===== config.mk =====
export PLATFORM = ihp-sg13g2
export DESIGN_NAME = stage_mem
export DESIGN_NICKNAME = d
export VERILOG_FILES = /design/src/rtl/stage_mem.sv
export SDC_FILE = /design/constraint.sdc
export NUM_CORES = 1
export LEC_CHECK = 0
export BUFFER_PORTS_ARGS = -buffer_cell sg13g2_buf_2
export CAP_MARGIN = 5
export CORE_ASPECT_RATIO = 1.2
export CORE_MARGIN = 35
export CORE_UTILIZATION = 47
export DETAILED_ROUTE_END_ITERATION = 10
export PLACE_DENSITY = 0.86
export SYNTH_ARGS = -nofsm -noshare
export SYNTH_HDL_FRONTEND = slang
export SYNTH_SLANG_ARGS = --single-unit
export TNS_END_PERCENT = 10

===== constraint.sdc =====
create_clock -name clk -period 2.24 [get_ports clk]
set_input_delay 0.112 -clock clk [delete_from_list [all_inputs] [get_ports clk]]
set_output_delay 0.112 -clock clk [all_outputs]
set_load 0.005 [all_outputs]

===== src/rtl/stage_mem.sv =====
// Memory stage: turns load/store requests from execute into a single outstanding
// data-memory transaction, and registers the write-back result for the next stage.
module stage_mem #(
  parameter int WD_SIZE        = 32,
  parameter int INSTR_REG_SIZE = 5
) (
  input  logic                      clk,
  input  logic                      reset,
  input  logic                      ctrl_ld_i,
  input  logic                      ctrl_st_i,
  input  logic                      ctrl_reg_write_i,
  input  logic [2:0]                ctrl_mem_width_i,
  input  logic [WD_SIZE-1:0]        alu_result_i,
  input  logic [WD_SIZE-1:0]        rs2_data_i,
  input  logic [INSTR_REG_SIZE-1:0] rd_i,
  output logic                      dmem_req_o,
  output logic                      dmem_we_o,
  output logic [WD_SIZE-1:0]        dmem_addr_o,
  output logic [3:0]                dmem_be_o,
  output logic [WD_SIZE-1:0]        dmem_wdata_o,
  input  logic                      dmem_gnt_i,
  input  logic                      dmem_rvalid_i,
  input  logic [WD_SIZE-1:0]        dmem_rdata_i,
  output logic                      stall_proc_o,
  output logic [WD_SIZE-1:0]        wb_data_o,
  output logic [INSTR_REG_SIZE-1:0] rd_o,
  output logic                      ctrl_reg_write_o,
  output logic                      misalign_o
);

  typedef enum logic [1:0] {IDLE, REQ, RSP} state_e;

  state_e                    state_q, state_d;
  logic [WD_SIZE-1:0]        addr_q, addr_d;
  logic [3:0]                be_q, be_d;
  logic [WD_SIZE-1:0]        wdata_q, wdata_d;
  logic [2:0]                width_q, width_d;
  logic [INSTR_REG_SIZE-1:0] rd_cap_q, rd_cap_d;
  logic                      rw_cap_q, rw_cap_d;
  logic                      load_q, load_d;
  logic [WD_SIZE-1:0]        wb_data_q, wb_data_d;
  logic [INSTR_REG_SIZE-1:0] rd_q, rd_d;
  logic                      reg_write_q, reg_write_d;
  logic                      misalign_q, misalign_d;

  logic                      stall_c;
  logic [1:0]                size_c;
  logic                      bad_access_c;
  logic [3:0]                be_new_c;
  logic [WD_SIZE-1:0]        wdata_new_c;
  logic [7:0]                ld_byte_c;
  logic [15:0]               ld_half_c;
  logic [WD_SIZE-1:0]        ld_data_c;

  // Decode the incoming access: lane enables, lane-placed store data and legality.
  always_comb begin
    size_c       = ctrl_mem_width_i[1:0];
    bad_access_c = 1'b0;
    be_new_c     = 4'b1111;
    wdata_new_c  = rs2_data_i;
    case (size_c)
      2'b00: begin
        be_new_c    = 4'b0001 << alu_result_i[1:0];
        wdata_new_c = {(WD_SIZE/8){rs2_data_i[7:0]}};
      end
      2'b01: begin
        be_new_c     = 4'b0011 << alu_result_i[1:0];
        wdata_new_c  = {(WD_SIZE/16){rs2_data_i[15:0]}};
        bad_access_c = alu_result_i[0];
      end
      2'b10:   bad_access_c = ctrl_mem_width_i[2] || (alu_result_i[1:0] != 2'b00);
      default: bad_access_c = 1'b1;
    endcase
  end

  always_comb begin
    ld_byte_c = dmem_rdata_i[{addr_q[1:0], 3'b000} +: 8];
    ld_half_c = dmem_rdata_i[{addr_q[1], 4'b0000} +: 16];
    case (width_q)
      3'b000:  ld_data_c = {{(WD_SIZE-8){ld_byte_c[7]}}, ld_byte_c};
      3'b100:  ld_data_c = {{(WD_SIZE-8){1'b0}}, ld_byte_c};
      3'b001:  ld_data_c = {{(WD_SIZE-16){ld_half_c[15]}}, ld_half_c};
      3'b101:  ld_data_c = {{(WD_SIZE-16){1'b0}}, ld_half_c};
      default: ld_data_c = dmem_rdata_i;
    endcase
  end

  // Write-back and misalign are single-cycle pulses unless explicitly set below.
  always_comb begin
    state_d     = state_q;
    addr_d      = addr_q;
    be_d        = be_q;
    wdata_d     = wdata_q;
    width_d     = width_q;
    rd_cap_d    = rd_cap_q;
    rw_cap_d    = rw_cap_q;
    load_d      = load_q;
    wb_data_d   = wb_data_q;
    rd_d        = rd_q;
    reg_write_d = 1'b0;
    misalign_d  = 1'b0;
    stall_c     = 1'b0;
    case (state_q)
      IDLE: begin
        if (ctrl_ld_i || ctrl_st_i) begin
          if (bad_access_c) begin
            misalign_d = 1'b1;
          end else begin
            addr_d   = alu_result_i;
            be_d     = be_new_c;
            wdata_d  = wdata_new_c;
            width_d  = ctrl_mem_width_i;
            rd_cap_d = rd_i;
            rw_cap_d = ctrl_reg_write_i;
            load_d   = ctrl_ld_i;
            state_d  = REQ;
            stall_c  = 1'b1;
          end
        end else begin
          wb_data_d   = alu_result_i;
          rd_d        = rd_i;
          reg_write_d = ctrl_reg_write_i;
        end
      end
      REQ: begin
        stall_c = 1'b1;
        if (dmem_gnt_i) begin
          if (load_q) begin
            state_d = RSP;
          end else begin
            state_d = IDLE;
            stall_c = 1'b0;
          end
        end
      end
      RSP: begin
        stall_c = !dmem_rvalid_i;
        if (dmem_rvalid_i) begin
          wb_data_d   = ld_data_c;
          rd_d        = rd_cap_q;
          reg_write_d = rw_cap_q;
          state_d     = IDLE;
        end
      end
      default: state_d = IDLE;
    endcase
  end

  always_ff @(posedge clk or posedge reset) begin
    if (reset) begin
      state_q     <= IDLE;
      addr_q      <= '0;
      be_q        <= '0;
      wdata_q     <= '0;
      width_q     <= '0;
      rd_cap_q    <= '0;
      rw_cap_q    <= 1'b0;
      load_q      <= 1'b0;
      wb_data_q   <= '0;
      rd_q        <= '0;
      reg_write_q <= 1'b0;
      misalign_q  <= 1'b0;
    end else begin
      state_q     <= state_d;
      addr_q      <= addr_d;
      be_q        <= be_d;
      wdata_q     <= wdata_d;
      width_q     <= width_d;
      rd_cap_q    <= rd_cap_d;
      rw_cap_q    <= rw_cap_d;
      load_q      <= load_d;
      wb_data_q   <= wb_data_d;
      rd_q        <= rd_d;
      reg_write_q <= reg_write_d;
      misalign_q  <= misalign_d;
    end
  end

  // Bus outputs come only from captured state, so they stay stable until granted.
  assign dmem_req_o       = (state_q == REQ);
  assign dmem_we_o        = dmem_req_o && !load_q;
  assign dmem_addr_o      = dmem_req_o ? {addr_q[WD_SIZE-1:2], 2'b00} : '0;
  assign dmem_be_o        = dmem_req_o ? be_q : 4'b0000;
  assign dmem_wdata_o     = dmem_req_o ? wdata_q : '0;
  assign stall_proc_o     = stall_c && !reset;
  assign wb_data_o        = wb_data_q;
  assign rd_o             = rd_q;
  assign ctrl_reg_write_o = reg_write_q;
  assign misalign_o       = misalign_q;

endmodule


==> results.md, run 1 <==
* Status: finished with violations
* Failing checks: max-fanout violations
* Die Ht at roughly 240 um
* Setup clock skew after layout at approximately 0.014 ns
* Remaining DRCs at 0
* Clock-pin slew reported for the worst setup and hold paths after clock tree synthesis at roughly 0.020 ns
* Total number of clock tree sinks at 119
* Type of the most critical hold path: primary input to flip-flop
* CP arrival at 1.92 ns
* Area after DPL at around 13000 sq um
* Crit path top cell by count: sg13g2_buf_1
* Post-CTS Setup Bufs at 0
* Minimum clock period after layout at 1.68 ns
* Mean area per synthesized cell at 16.8 sq um
* Highest ir drop seen on vdd at 19.3 mV
* Post-cts repair resize count at 0
* Area of the core region at 23600 sq um
* Estimated wirelength of the detail-placed design at 27400 um
* Final net count at 1168
* Die area at about 50000 sq um
* GRT Residual Overflow at 0
* Input/output buffers at 218
* Skew-Pair Late Insertion Delay at 0.37 ns
* Initial Utilization at between 40 and 50%
* Total Neg Setup Slack at 0 ns
* Grt peak-use layer: Metal2
* Total wire length after detailed routing at about 37000 um
* Startpoint type of the worst setup path: flip-flop
* Required time reported for the critical path endpoint at 2.48 ns
* CTS tree: done
* Vias per cell at 6.15
* YS warnings at 1
* Final-report max-slew violation count at 0
* DR vias at roughly 6500
* Largest fanout of any net on the critical path at 8
* Synthesized instance count at 678
* Filler-free cell count of the finished design at 1064
* Hold Vio Cnt, Final at 0
* Count of antenna diodes in the layout at 0
* Launch instance of the worst register-to-register path: state_q[1]$_DFFE_PP0P_
* Residual antenna-violating net count after detailed routing at 0
* Metal4 Usage GRT at 0.219%
* Crit path largest cell delay at 0.38 ns
* Metal3 global-route usage at 14.0%
* Synthesized area at 11400 sq um
* Initial drt markers at 491
* Post-synthesis sequential area ratio at 51.1%
* TritonCTS buffer count at 49
* Most common cell after layout, fill and taps aside: sg13g2_buf_2
* Final setup violating endpoints at 0
* Least-Margin Pin Slew at 0.377 ns
* WS Path Type: flip-flop to flip-flop
* Distinct cell type count after synthesis at 29
* Synthesis-to-layout area growth at 42.9%
* Wire length per cell at between 30 and 40 um
* Final standard cell area without fillers at between 15000 and 20000 sq um
* Cell total after placement at 928
* Critical-path top delay cell: sg13g2_dlygate4sd3_1
* Count of max-cap constraint violations at 0
* Maximum number of buffers from clock root to sink at 3
* First-pass GRT wire length at 51400 um
* # Taps at 0
* 1st-pass router iterations at 5
* I/O pin cnt at 221
* RSZ-0062 raised after global routing: false
* Power per standard cell area at 626 nW/um^2
* Fraction of layout cells with a size suffix above 1 at 25.8%
* Pin count of the biggest net entering global routing at 17
* GPL Wtd Cong at 0.598
* Commonest non-fill, non-tap cells in the layout: sg13g2_buf_2, sg13g2_dfrbpq_1, sg13g2_buf_1
* Global Route Usage Sum at a little under a tenth
* Crit end category: flip-flop
* Launch instance of the worst min-delay path: ctrl_st_i
* Highest attainable clock frequency at 596 MHz
* Number of register bits inferred by synthesis at 119
* Launching instance or port of the critical path: state_q[1]$_DFFE_PP0P_
* Number of antenna violations at the first check in global routing at 0
* Standby leakage power at 622 nW
* H-tree Lvls at 5
* Final standard cell utilization of the core at 69.0%
* Hold-fix buffers, CTS at 77
* CP Cell Sequence: nor3_1, a21oi_1, nor2_2, buf_1, buf_1, o21ai_1, a22oi_1, dlygate4sd3_1
* Vias in the first global route at ~6400
* Period utilization at 74.9%
* GR Metal2 Demand/Resource at 23.4%
* Root Driver: sg13g2_buf_8
* Pins over their fanout limit at 1
* Headroom to the max-slew limit at 85.0%
* X dimension of the die at around 210 um
* Total number of placement rows at 44
[flip-flops by register name, summed over array words and instances, names as in the netlist]
register,cells
addr_q,32
rd_o,5
state_q,2
rw_cap_q,1
load_q,1
be_q,4
ctrl_reg_write_o,1
misalign_o,1
wb_data_o,32
wdata_q,32
width_q,3
rd_cap_q,5
[routing by layer]
| layer | wire (um) | vias up |
|---|---|---|
| Metal5 | 42 | - |
| Metal4 | 1770 | 9 |
| Metal3 | 15700 | 310 |
| Metal2 | 19200 | 3039 |
| Metal1 | - | 3187 |
[kinds of logic after synthesis]
family | synth area share, %
buffers and inverters | 5.71
multiplexers | 9.27
AND/OR/NAND/NOR | 20.0
flip-flops | 51.1
AO/OA/AOI/OAI | 13.9
other | 0.0636
[worst paths after layout]
check                                             end  slack (ns)  cells after the start
max in group asynchronous     wdata_q[29]$_DFFE_PP0P_        1.55                      5
min reg2reg                   wdata_q[23]$_DFFE_PP0P_        0.28                      2
max                          wb_data_o[5]$_DFFE_PP0P_        0.56                      8
min                        ctrl_reg_write_o$_DFF_PP0_        0.01                      4
min in group asynchronous    wb_data_o[0]$_DFFE_PP0P_        0.20                      3
max reg2reg                  wb_data_o[5]$_DFFE_PP0P_        0.56                      8
[worst max-delay path: cells and delay by family, from the launching register on]
family,cells,cell delay (ns)
flip-flops,1,0.23
buffers and inverters,3,0.75
AO/OA/AOI/OAI,3,0.25
AND/OR/NAND/NOR,2,0.32
[final cells by class]
cell class	count	area, sq um
repair buffers	386	3910
fillers	1024	7320
clock buffers	49	1500
inverters	14	78.0
clock inverters	9	49.0
multi-input cells	485	4930
flip-flops and latches	119	5830
tie cells	2	14.5
[synth_stat cells]
library cell | number | area (sq um)
sg13g2_nand4_1 | 1 | 10.9
sg13g2_buf_8 | 3 | 70.8
sg13g2_or2_1 | 2 | 18.1
sg13g2_inv_1 | 14 | 76.2
sg13g2_a21o_1 | 1 | 12.7
sg13g2_buf_2 | 22 | 200
sg13g2_buf_4 | 8 | 116
sg13g2_nor3_1 | 5 | 45.4
sg13g2_nand2_2 | 2 | 21.8
sg13g2_nand2b_1 | 8 | 72.6
sg13g2_buf_1 | 26 | 189
sg13g2_nand3_1 | 19 | 172
sg13g2_nand2_1 | 83 | 602
sg13g2_tielo | 1 | 7.26
sg13g2_nor2b_1 | 17 | 154
sg13g2_mux4_1 | 3 | 114
sg13g2_mux2_1 | 52 | 943
sg13g2_o21ai_1 | 73 | 662
sg13g2_dfrbpq_1 | 119 | 5830
sg13g2_nor2_2 | 2 | 21.8
sg13g2_nor2_1 | 25 | 181
sg13g2_and3_1 | 16 | 203
sg13g2_or3_1 | 1 | 12.7
sg13g2_and2_1 | 80 | 726
sg13g2_nand3b_1 | 2 | 25.4
sg13g2_nor2b_2 | 1 | 12.7
sg13g2_a22oi_1 | 28 | 304
sg13g2_a221oi_1 | 5 | 72.6
sg13g2_a21oi_1 | 59 | 535
[metrics by stage]
stage                     total power [W]  setup WS [ns]  hold slack [ns]
after CTS                          0.0102          0.565          0.00111
final                              0.0102          0.562           0.0136
after global routing               0.0107          0.430          0.00584
after detailed placement          0.00711          0.686            0.275
after global placement            0.00704          0.754            0.271
after floorplan                   0.00604          0.877            0.223
[power by group]
part	switching, W	internal (W)
logic	0.00131	0.00130
registers	0.000386	0.00426
clock network	0.000833	0.00212
total	0.00253	0.00768
Note: power is estimated with default switching activity, not from simulation.
==> run 2, diff against run 1 <==
==> constraint.sdc (replaced) <==
create_clock -name clk -period 1.4 [get_ports clk]
set_input_delay 0.07 -clock clk [delete_from_list [all_inputs] [get_ports clk]]
set_output_delay 0.07 -clock clk [all_outputs]
set_load 0.005 [all_outputs]
==> run 2 against run 1 <==
  * The flow still finishes with violations (max-fanout violations)
  * Via count increased by 4.5%
  * Non-clock buffer count increased by 41
  * First-iteration DRC count shrank 2.6%
  * Setup slack lost 0.46 ns
  * Sequential cell count did not move
==> results.md, run 2 (synthesis results as in run 1) <==
* Final standard cell utilization of the core at 71.4% (was 69.0%)
* Final setup violating endpoints at 0 (unchanged)
* Estimated wirelength of the detail-placed design at 28000 um (was 27400 um)
* Vias per cell at 6.19 (was 6.15)
* Largest fanout of any net on the critical path at 8 (unchanged)
* Die Ht at 241 um (unchanged)
* Total number of placement rows at 44 (unchanged)
* Pin count of the biggest net entering global routing at 17 (unchanged)
* Most common cell after layout, fill and taps aside: sg13g2_buf_2 (unchanged)
* Standby leakage power at 596 nW (was 622 nW)
* Launch instance of the worst min-delay path: dmem_rdata_i[22] (was ctrl_st_i)
* Number of fillers in the final layout at 979 (was 1024)
* Final net count at 1209 (was 1168)
* X dimension of the die at 212 um (unchanged)
* Power per standard cell area at 986 nW/um^2 (was 626 nW/um^2)
* Headroom to the max-slew limit at 87.5% (was 85.0%)
* Minimum clock period after layout at 1.30 ns
* Residual antenna-violating net count after detailed routing at 0 (unchanged)
* Input/output buffers at 218 (unchanged)
* DR vias at 6839 (was 6545)
* Crit end category: output pin (was flip-flop)
* Type of the most critical hold path: primary input to flip-flop (unchanged)
* Count of max-cap constraint violations at 0 (unchanged)
* Required time reported for the critical path endpoint at 1.33 ns (was 2.48 ns)
* Hold Vio Cnt, Final at 0 (unchanged)
* RSZ-0062 raised after global routing: true (was false)
* Skew-Pair Late Insertion Delay at 0.37 ns (about the same)
* Final standard cell area without fillers at 16900 sq um (was 16300 sq um)
* Startpoint type of the worst setup path: flip-flop (unchanged)
* Area of the core region at 23600 sq um (unchanged)
* TritonCTS buffer count at 49 (unchanged)
* Clock-pin slew reported for the worst setup and hold paths after clock tree synthesis at 0.02 ns (about the same)
* Vias in the first global route at 6669 (was 6428)
* Launch instance of the worst register-to-register path: state_q[1]$_DFFE_PP0P_ (unchanged)
* First-pass GRT wire length at 54700 um (was 51400 um)
* Total Neg Setup Slack at 0 ns (unchanged)
* CTS tree: done (unchanged)
* Initial drt markers at 478 (was 491)
* Pins over their fanout limit at 1 (unchanged)
* Die area at 51100 sq um (unchanged)
* Wire length per cell at 34.9 um (was 34.5 um)
* Number of antenna violations at the first check in global routing at 0 (unchanged)
* Failing checks: max-fanout violations (unchanged)
* Highest ir drop seen on vdd at 22.2 mV (was 19.3 mV)
* Synthesis-to-layout area growth at 47.8% (was 42.9%)
* GPL Wtd Cong at 0.605 (was 0.598)
* Total number of clock tree sinks at 119 (unchanged)
* Count of antenna diodes in the layout at 0 (unchanged)
* Maximum number of buffers from clock root to sink at 3 (unchanged)
* Global Route Usage Sum at 9.70% (was 9.17%)
* Root Driver: sg13g2_buf_8 (unchanged)
* Initial Utilization at 48.3% (unchanged)
* Period utilization at ~93%
* Setup clock skew after layout at 0.0105 ns (was 0.0138 ns)
* Least-Margin Pin Slew at 0.313 ns (was 0.377 ns)
* I/O pin cnt at 221 (unchanged)
* Status: finished with violations (unchanged)
* # Taps at 0 (unchanged)
* Final-report max-slew violation count at 0 (unchanged)
* H-tree Lvls at 5 (unchanged)
* Fraction of layout cells with a size suffix above 1 at 26.5% (was 25.8%)
* Remaining DRCs at 0 (unchanged)
* FF+latch area at 5830 sq um (about the same)
* Total wire length after detailed routing at 38600 um (was 36700 um)
* Area after DPL at 13700 sq um (was 13500 sq um)
* CP arrival at 1.23 ns (was 1.92 ns)
* Commonest non-fill, non-tap cells in the layout: sg13g2_buf_2, sg13g2_dfrbpq_1, sg13g2_buf_1 (unchanged)
* Highest attainable clock frequency at just under 800 MHz
* Launching instance or port of the critical path: state_q[1]$_DFFE_PP0P_ (unchanged)
* Multi-input combinational cell area at 4940 sq um (was 4930 sq um)
* WS Path Type: flip-flop to output pin (was flip-flop to flip-flop)
* 1st-pass router iterations at 5 (unchanged)
* GRT Residual Overflow at 0 (unchanged)
-- run 2: cell count changes in the layout (fill, tap and decap cells not counted), moves of 2 or more --
cell                  change
sg13g2_buf_1              +9
sg13g2_buf_2              +7
sg13g2_buf_4              +6
sg13g2_buf_8              +2
sg13g2_dlygate4sd3_1     +17
-- run 2: worst max-delay path, cell delays in order (launching register included) --
cell	delay (ns)
sg13g2_dfrbpq_1	0.25
sg13g2_nor3_2	0.15
sg13g2_nand2_2	0.08
sg13g2_buf_4	0.11
sg13g2_buf_1	0.10
sg13g2_a21oi_1	0.08
sg13g2_buf_2	0.10
-- run 2: area by class of cell --
cell class	count	area share, %
sequential	119	34.6
multi-input combinational	485	29.3
timing repair buffer	427	26.4
clock buffer	49	8.92
inverter	14	0.463
clock inverter	9	0.290
tie	2	0.0861
-- run 2: path summary, 6_finish.rpt --
kind	endpoint	slack [ns]	depth (start not counted)
max in group asynchronous	wb_data_o[7]$_DFFE_PP0P_	0.51	5
min in group asynchronous	wb_data_o[30]$_DFFE_PP0P_	0.39	3
max	stall_proc_o	0.10	6
min	wb_data_o[22]$_DFFE_PP0P_	0.02	4
min reg2reg	wdata_q[13]$_DFFE_PP0P_	0.28	2
max reg2reg	wb_data_o[16]$_DFFE_PP0P_	0.11	7
-- run 2: routing by layer --
layer | vias to the layer above | wire length [um] | global-route usage [%]
Metal2 | 3215 | 19900 | 24.8
Metal4 | 5 | 2530 | 0.800
Metal5 | - | 16 | 0
Metal1 | 3265 | - | -
Metal3 | 354 | 16200 | 14.4
-- run 2: timing repair --
item,CTS,global route
hold buffers,95,0
gates resized for setup,6,8
setup buffers,0,3
hold endpoints to repair,108,0
gates cloned,0,0
endpoints found under the setup margin,41,54
-- run 2: through the flow --
step,total power [W],cells,worst slack [ns],hold slack (ns)
after floorplan,0.00966,679,0.0786,0.165
after detailed placement,0.0115,949,0.142,0.275
after CTS,0.0165,1102,0.00253,0.00207
final,0.0166,1105,0.100,0.0178
after global placement,0.0114,949,0.162,0.270
after global routing,0.0174,1105,-0.00794,0.00856
-- run 2: power by group --
part	internal, W	total (W)	switching [W]
Clock	0.00340	0.00476	0.00136
Combinational	0.00222	0.00439	0.00217
Sequential	0.00682	0.00747	0.000650
Total	0.0124	0.0166	0.00418
==> run 3, diff against run 2 <==
==> config.mk (replaced) <==
export PLATFORM = ihp-sg13g2
export DESIGN_NAME = stage_mem
export DESIGN_NICKNAME = d
export VERILOG_FILES = /design/src/rtl/stage_mem.sv
export SDC_FILE = /design/constraint.sdc
export NUM_CORES = 1
export LEC_CHECK = 0
export CAP_MARGIN = 5
export CORE_ASPECT_RATIO = 1.2
export CORE_MARGIN = 35
export CORE_UTILIZATION = 56
export DETAILED_ROUTE_END_ITERATION = 10
export DONT_BUFFER_PORTS = 1
export GPL_TIMING_DRIVEN = 0
export PLACE_DENSITY = 0.85
export RECOVER_POWER = 25
export SYNTH_ARGS = -nofsm -noshare
export SYNTH_HDL_FRONTEND = slang
export SYNTH_SLANG_ARGS = --single-unit
export TNS_END_PERCENT = 10
==> run 3 against run 2 <==
  * The flow still finishes with violations (max-fanout violations)
  * Register-to-register slack lost 0.07 ns
  * Global-route usage grew 2.5 points
  * Setup slack lost 0.057 ns
  * Total power shrank 0.82%
  * Largest power group unchanged
==> results.md, run 3 (synthesis results as in run 1) <==
* Count of antenna diodes in the layout at 0 (unchanged)
* Initial Utilization at 58.0% (was 48.3%)
* Maximum number of buffers from clock root to sink at 3 (unchanged)
* Final net count at 1026 (was 1209)
* Highest attainable clock frequency at 737 MHz (was 769 MHz)
* Overall power of the completed layout at 0.0165 W (was 0.0166 W)
* Input/output buffers at 0 (was 218)
* Most common cell after layout, fill and taps aside: sg13g2_dfrbpq_1 (was sg13g2_buf_2)
* Total number of placement rows at 40 (was 44)
* Die Ht at 226 um (was 241 um)
* Count of max-cap constraint violations at 0 (unchanged)
* Routed Metal2 length at 20500 um (was 19900 um)
* Final-report max-slew violation count at 0 (unchanged)
* Final setup violating endpoints at 0 (unchanged)
* X dimension of the die at 200 um (was 212 um)
* Area of the core region at 19700 sq um (was 23600 sq um)
* CTS tree: done (unchanged)
* GRT Residual Overflow at 0 (unchanged)
* Root Driver: sg13g2_buf_8 (unchanged)
* Status: finished with violations (unchanged)
* Wire length per cell at 46.3 um (was 34.9 um)
* Residual antenna-violating net count after detailed routing at 0 (unchanged)
* Total Neg Setup Slack at 0 ns (unchanged)
* Total number of clock tree sinks at 119 (unchanged)
* Vias in the first global route at 6474 (was 6669)
* Fraction of layout cells with a size suffix above 1 at 12.3% (was 26.5%)
* Cell total after placement at 746 (was 949)
* Die area at 45400 sq um (was 51100 sq um)
* Final standard cell utilization of the core at 78.9% (was 71.4%)
* Largest fanout of any net on the critical path at 8 (unchanged)
* Highest ir drop seen on vdd at 8.62 mV (was 22.2 mV)
* Global Route Usage Sum at 12.2% (was 9.70%)
* Final standard cell area without fillers at 15500 sq um (was 16900 sq um)
* Failing checks: max-fanout violations (unchanged)
* TritonCTS buffer count at 49 (unchanged)
* Remaining DRCs at 0 (unchanged)
* Least-Margin Pin Slew at 0.377 ns (was 0.313 ns)
* # Taps at 0 (unchanged)
* Pins over their fanout limit at 1 (unchanged)
* GPL Wtd Cong at 0.634 (was 0.605)
* Number of fillers in the final layout at 657 (was 979)
* Number of antenna violations at the first check in global routing at 0 (unchanged)
* H-tree Lvls at 5 (unchanged)
* Vias per cell at 7.46 (was 6.19)
* First-pass GRT wire length at 59100 um (was 54700 um)
* Hold Vio Cnt, Final at 0 (unchanged)
* Period utilization at 96.9% (was 92.8%)
* Length of routed Metal4 wiring at 4730 um (was 2530 um)
* Filler-free cell count of the finished design at 922 (was 1105)
* Setup clock skew after layout at 0.00755 ns (was 0.0105 ns)
* Clock-pin slew reported for the worst setup and hold paths after clock tree synthesis at 0.02 ns (about the same)
* Pin count of the biggest net entering global routing at 17 (unchanged)
* Total wire length after detailed routing at 42700 um (was 38600 um)
* Estimated wirelength of the detail-placed design at 28800 um (was 28000 um)
* DR vias at 6877 (was 6839)
* 1st-pass router iterations at 4 (was 5)
* Startpoint type of the worst setup path: flip-flop (unchanged)
* Required time reported for the critical path endpoint at 1.62 ns (was 1.33 ns)
* I/O pin cnt at 221 (unchanged)
* Metal3 wire length at 17300 um (was 16200 um)
* Synthesis-to-layout area growth at 36.0% (was 47.8%)
* Area after DPL at 11900 sq um (was 13700 sq um)
* Standby leakage power at 435 nW (was 596 nW)
* RSZ-0062 raised after global routing: true (unchanged)
* Minimum clock period after layout at 1.36 ns (was 1.30 ns)
* Type of the most critical hold path: primary input to flip-flop (unchanged)
* Headroom to the max-slew limit at 85.0% (was 87.5%)
* Power per standard cell area at 1060 nW/um^2 (was 986 nW/um^2)
* Crit end category: flip-flop (was output pin)
* Skew-Pair Late Insertion Delay at 0.37 ns (about the same)
* Commonest non-fill, non-tap cells in the layout: sg13g2_dfrbpq_1, sg13g2_dlygate4sd3_1, sg13g2_buf_1 (was sg13g2_buf_2, sg13g2_dfrbpq_1, sg13g2_buf_1)
* WS Path Type: flip-flop to flip-flop (was flip-flop to output pin)
* Initial drt markers at 798 (was 478)
* CP arrival at 1.57 ns (was 1.23 ns)
run 3: changes by cell type in the layout (fill, tap and decap cells not counted), moves of 2 or more:
cell                  before  now
sg13g2_and2_1             80   78
sg13g2_buf_4               6   15
sg13g2_buf_1              98   84
sg13g2_dlygate4sd3_1      95  110
sg13g2_buf_2             226   25
sg13g2_and2_2              0    2
sg13g2_buf_8              35   43
run 3: per-stage QoR:
| stage | setup slack, ns | hold WS (ns) |
|---|---|---|
| 3_3_place_gp | -0.273 | 0.185 |
| 6_report | 0.0432 | 0.0179 |
| 4_1_cts | 0.0193 | 0.00121 |
| 2_1_floorplan | 0.0786 | 0.165 |
| 5_1_grt | -0.0259 | 0.0191 |
| 3_5_place_dp | -0.392 | 0.183 |
run 3: worst max-delay path, stage by stage, from the launching register on:
cell and delay, ns:
sg13g2_dfrbpq_1 0.16, sg13g2_buf_1 0.12, sg13g2_buf_1 0.14, sg13g2_buf_4 0.14, sg13g2_buf_1 0.11, sg13g2_buf_2 0.15, sg13g2_nand3_1 0.13, sg13g2_and3_1 0.14
sg13g2_o21ai_1 0.12
run 3: worst paths after layout:
| kind | startpoint | end | slack (ns) | cells past startpoint |
|---|---|---|---|---|
| max in group asynchronous | reset | addr_q[5]$_DFFE_PP0P_ | 0.28 | 6 |
| setup / recovery | width_q[1]$_DFFE_PP0P_ | wb_data_o[18]$_DFFE_PP0P_ | 0.04 | 8 |
| hold / removal | dmem_rdata_i[1] | wb_data_o[1]$_DFFE_PP0P_ | 0.02 | 4 |
| setup reg to reg | width_q[1]$_DFFE_PP0P_ | wb_data_o[18]$_DFFE_PP0P_ | 0.04 | 8 |
| hold reg to reg | be_q[0]$_DFFE_PP0P_ | be_q[0]$_DFFE_PP0P_ | 0.28 | 2 |
| min in group asynchronous | reset | wb_data_o[17]$_DFFE_PP0P_ | 0.21 | 3 |
run 3: timing repair:
item	in CTS	in global routing
pin swaps	2	5
resized for setup	25	19
setup buffers	5	5
hold buffers	110	0
hold endpoints to repair	117	0
endpoints found under the setup margin	110	73
run 3: area by class of cell:
cell class | count | area [sq um] | area share (%)
repair buffers | 187 | 2480 | 16.0
clock inverters | 9 | 49.0 | 0.316
plain buffers | 57 | 608 | 3.92
clock buffers | 49 | 1500 | 9.69
multi-input cells | 485 | 4960 | 31.9
inverters | 14 | 76.2 | 0.491
tie cells | 2 | 14.5 | 0.0935
flip-flops and latches | 119 | 5830 | 37.6
run 3: metal layers:
metal | up-vias | global-route usage (%) | part of all wire [%]
Metal3 | 661 | 17.5 | 41
Metal4 | 26 | 1.95 | 11
Metal2 | 3283 | 30.9 | 48
Metal1 | 2907 | - | -
Metal5 | - | 0 | 0.26
run 3: power by group:
group	switching [W]	internal, W
Combinational	0.00218	0.00190
Clock	0.00140	0.00340
Sequential	0.000787	0.00683
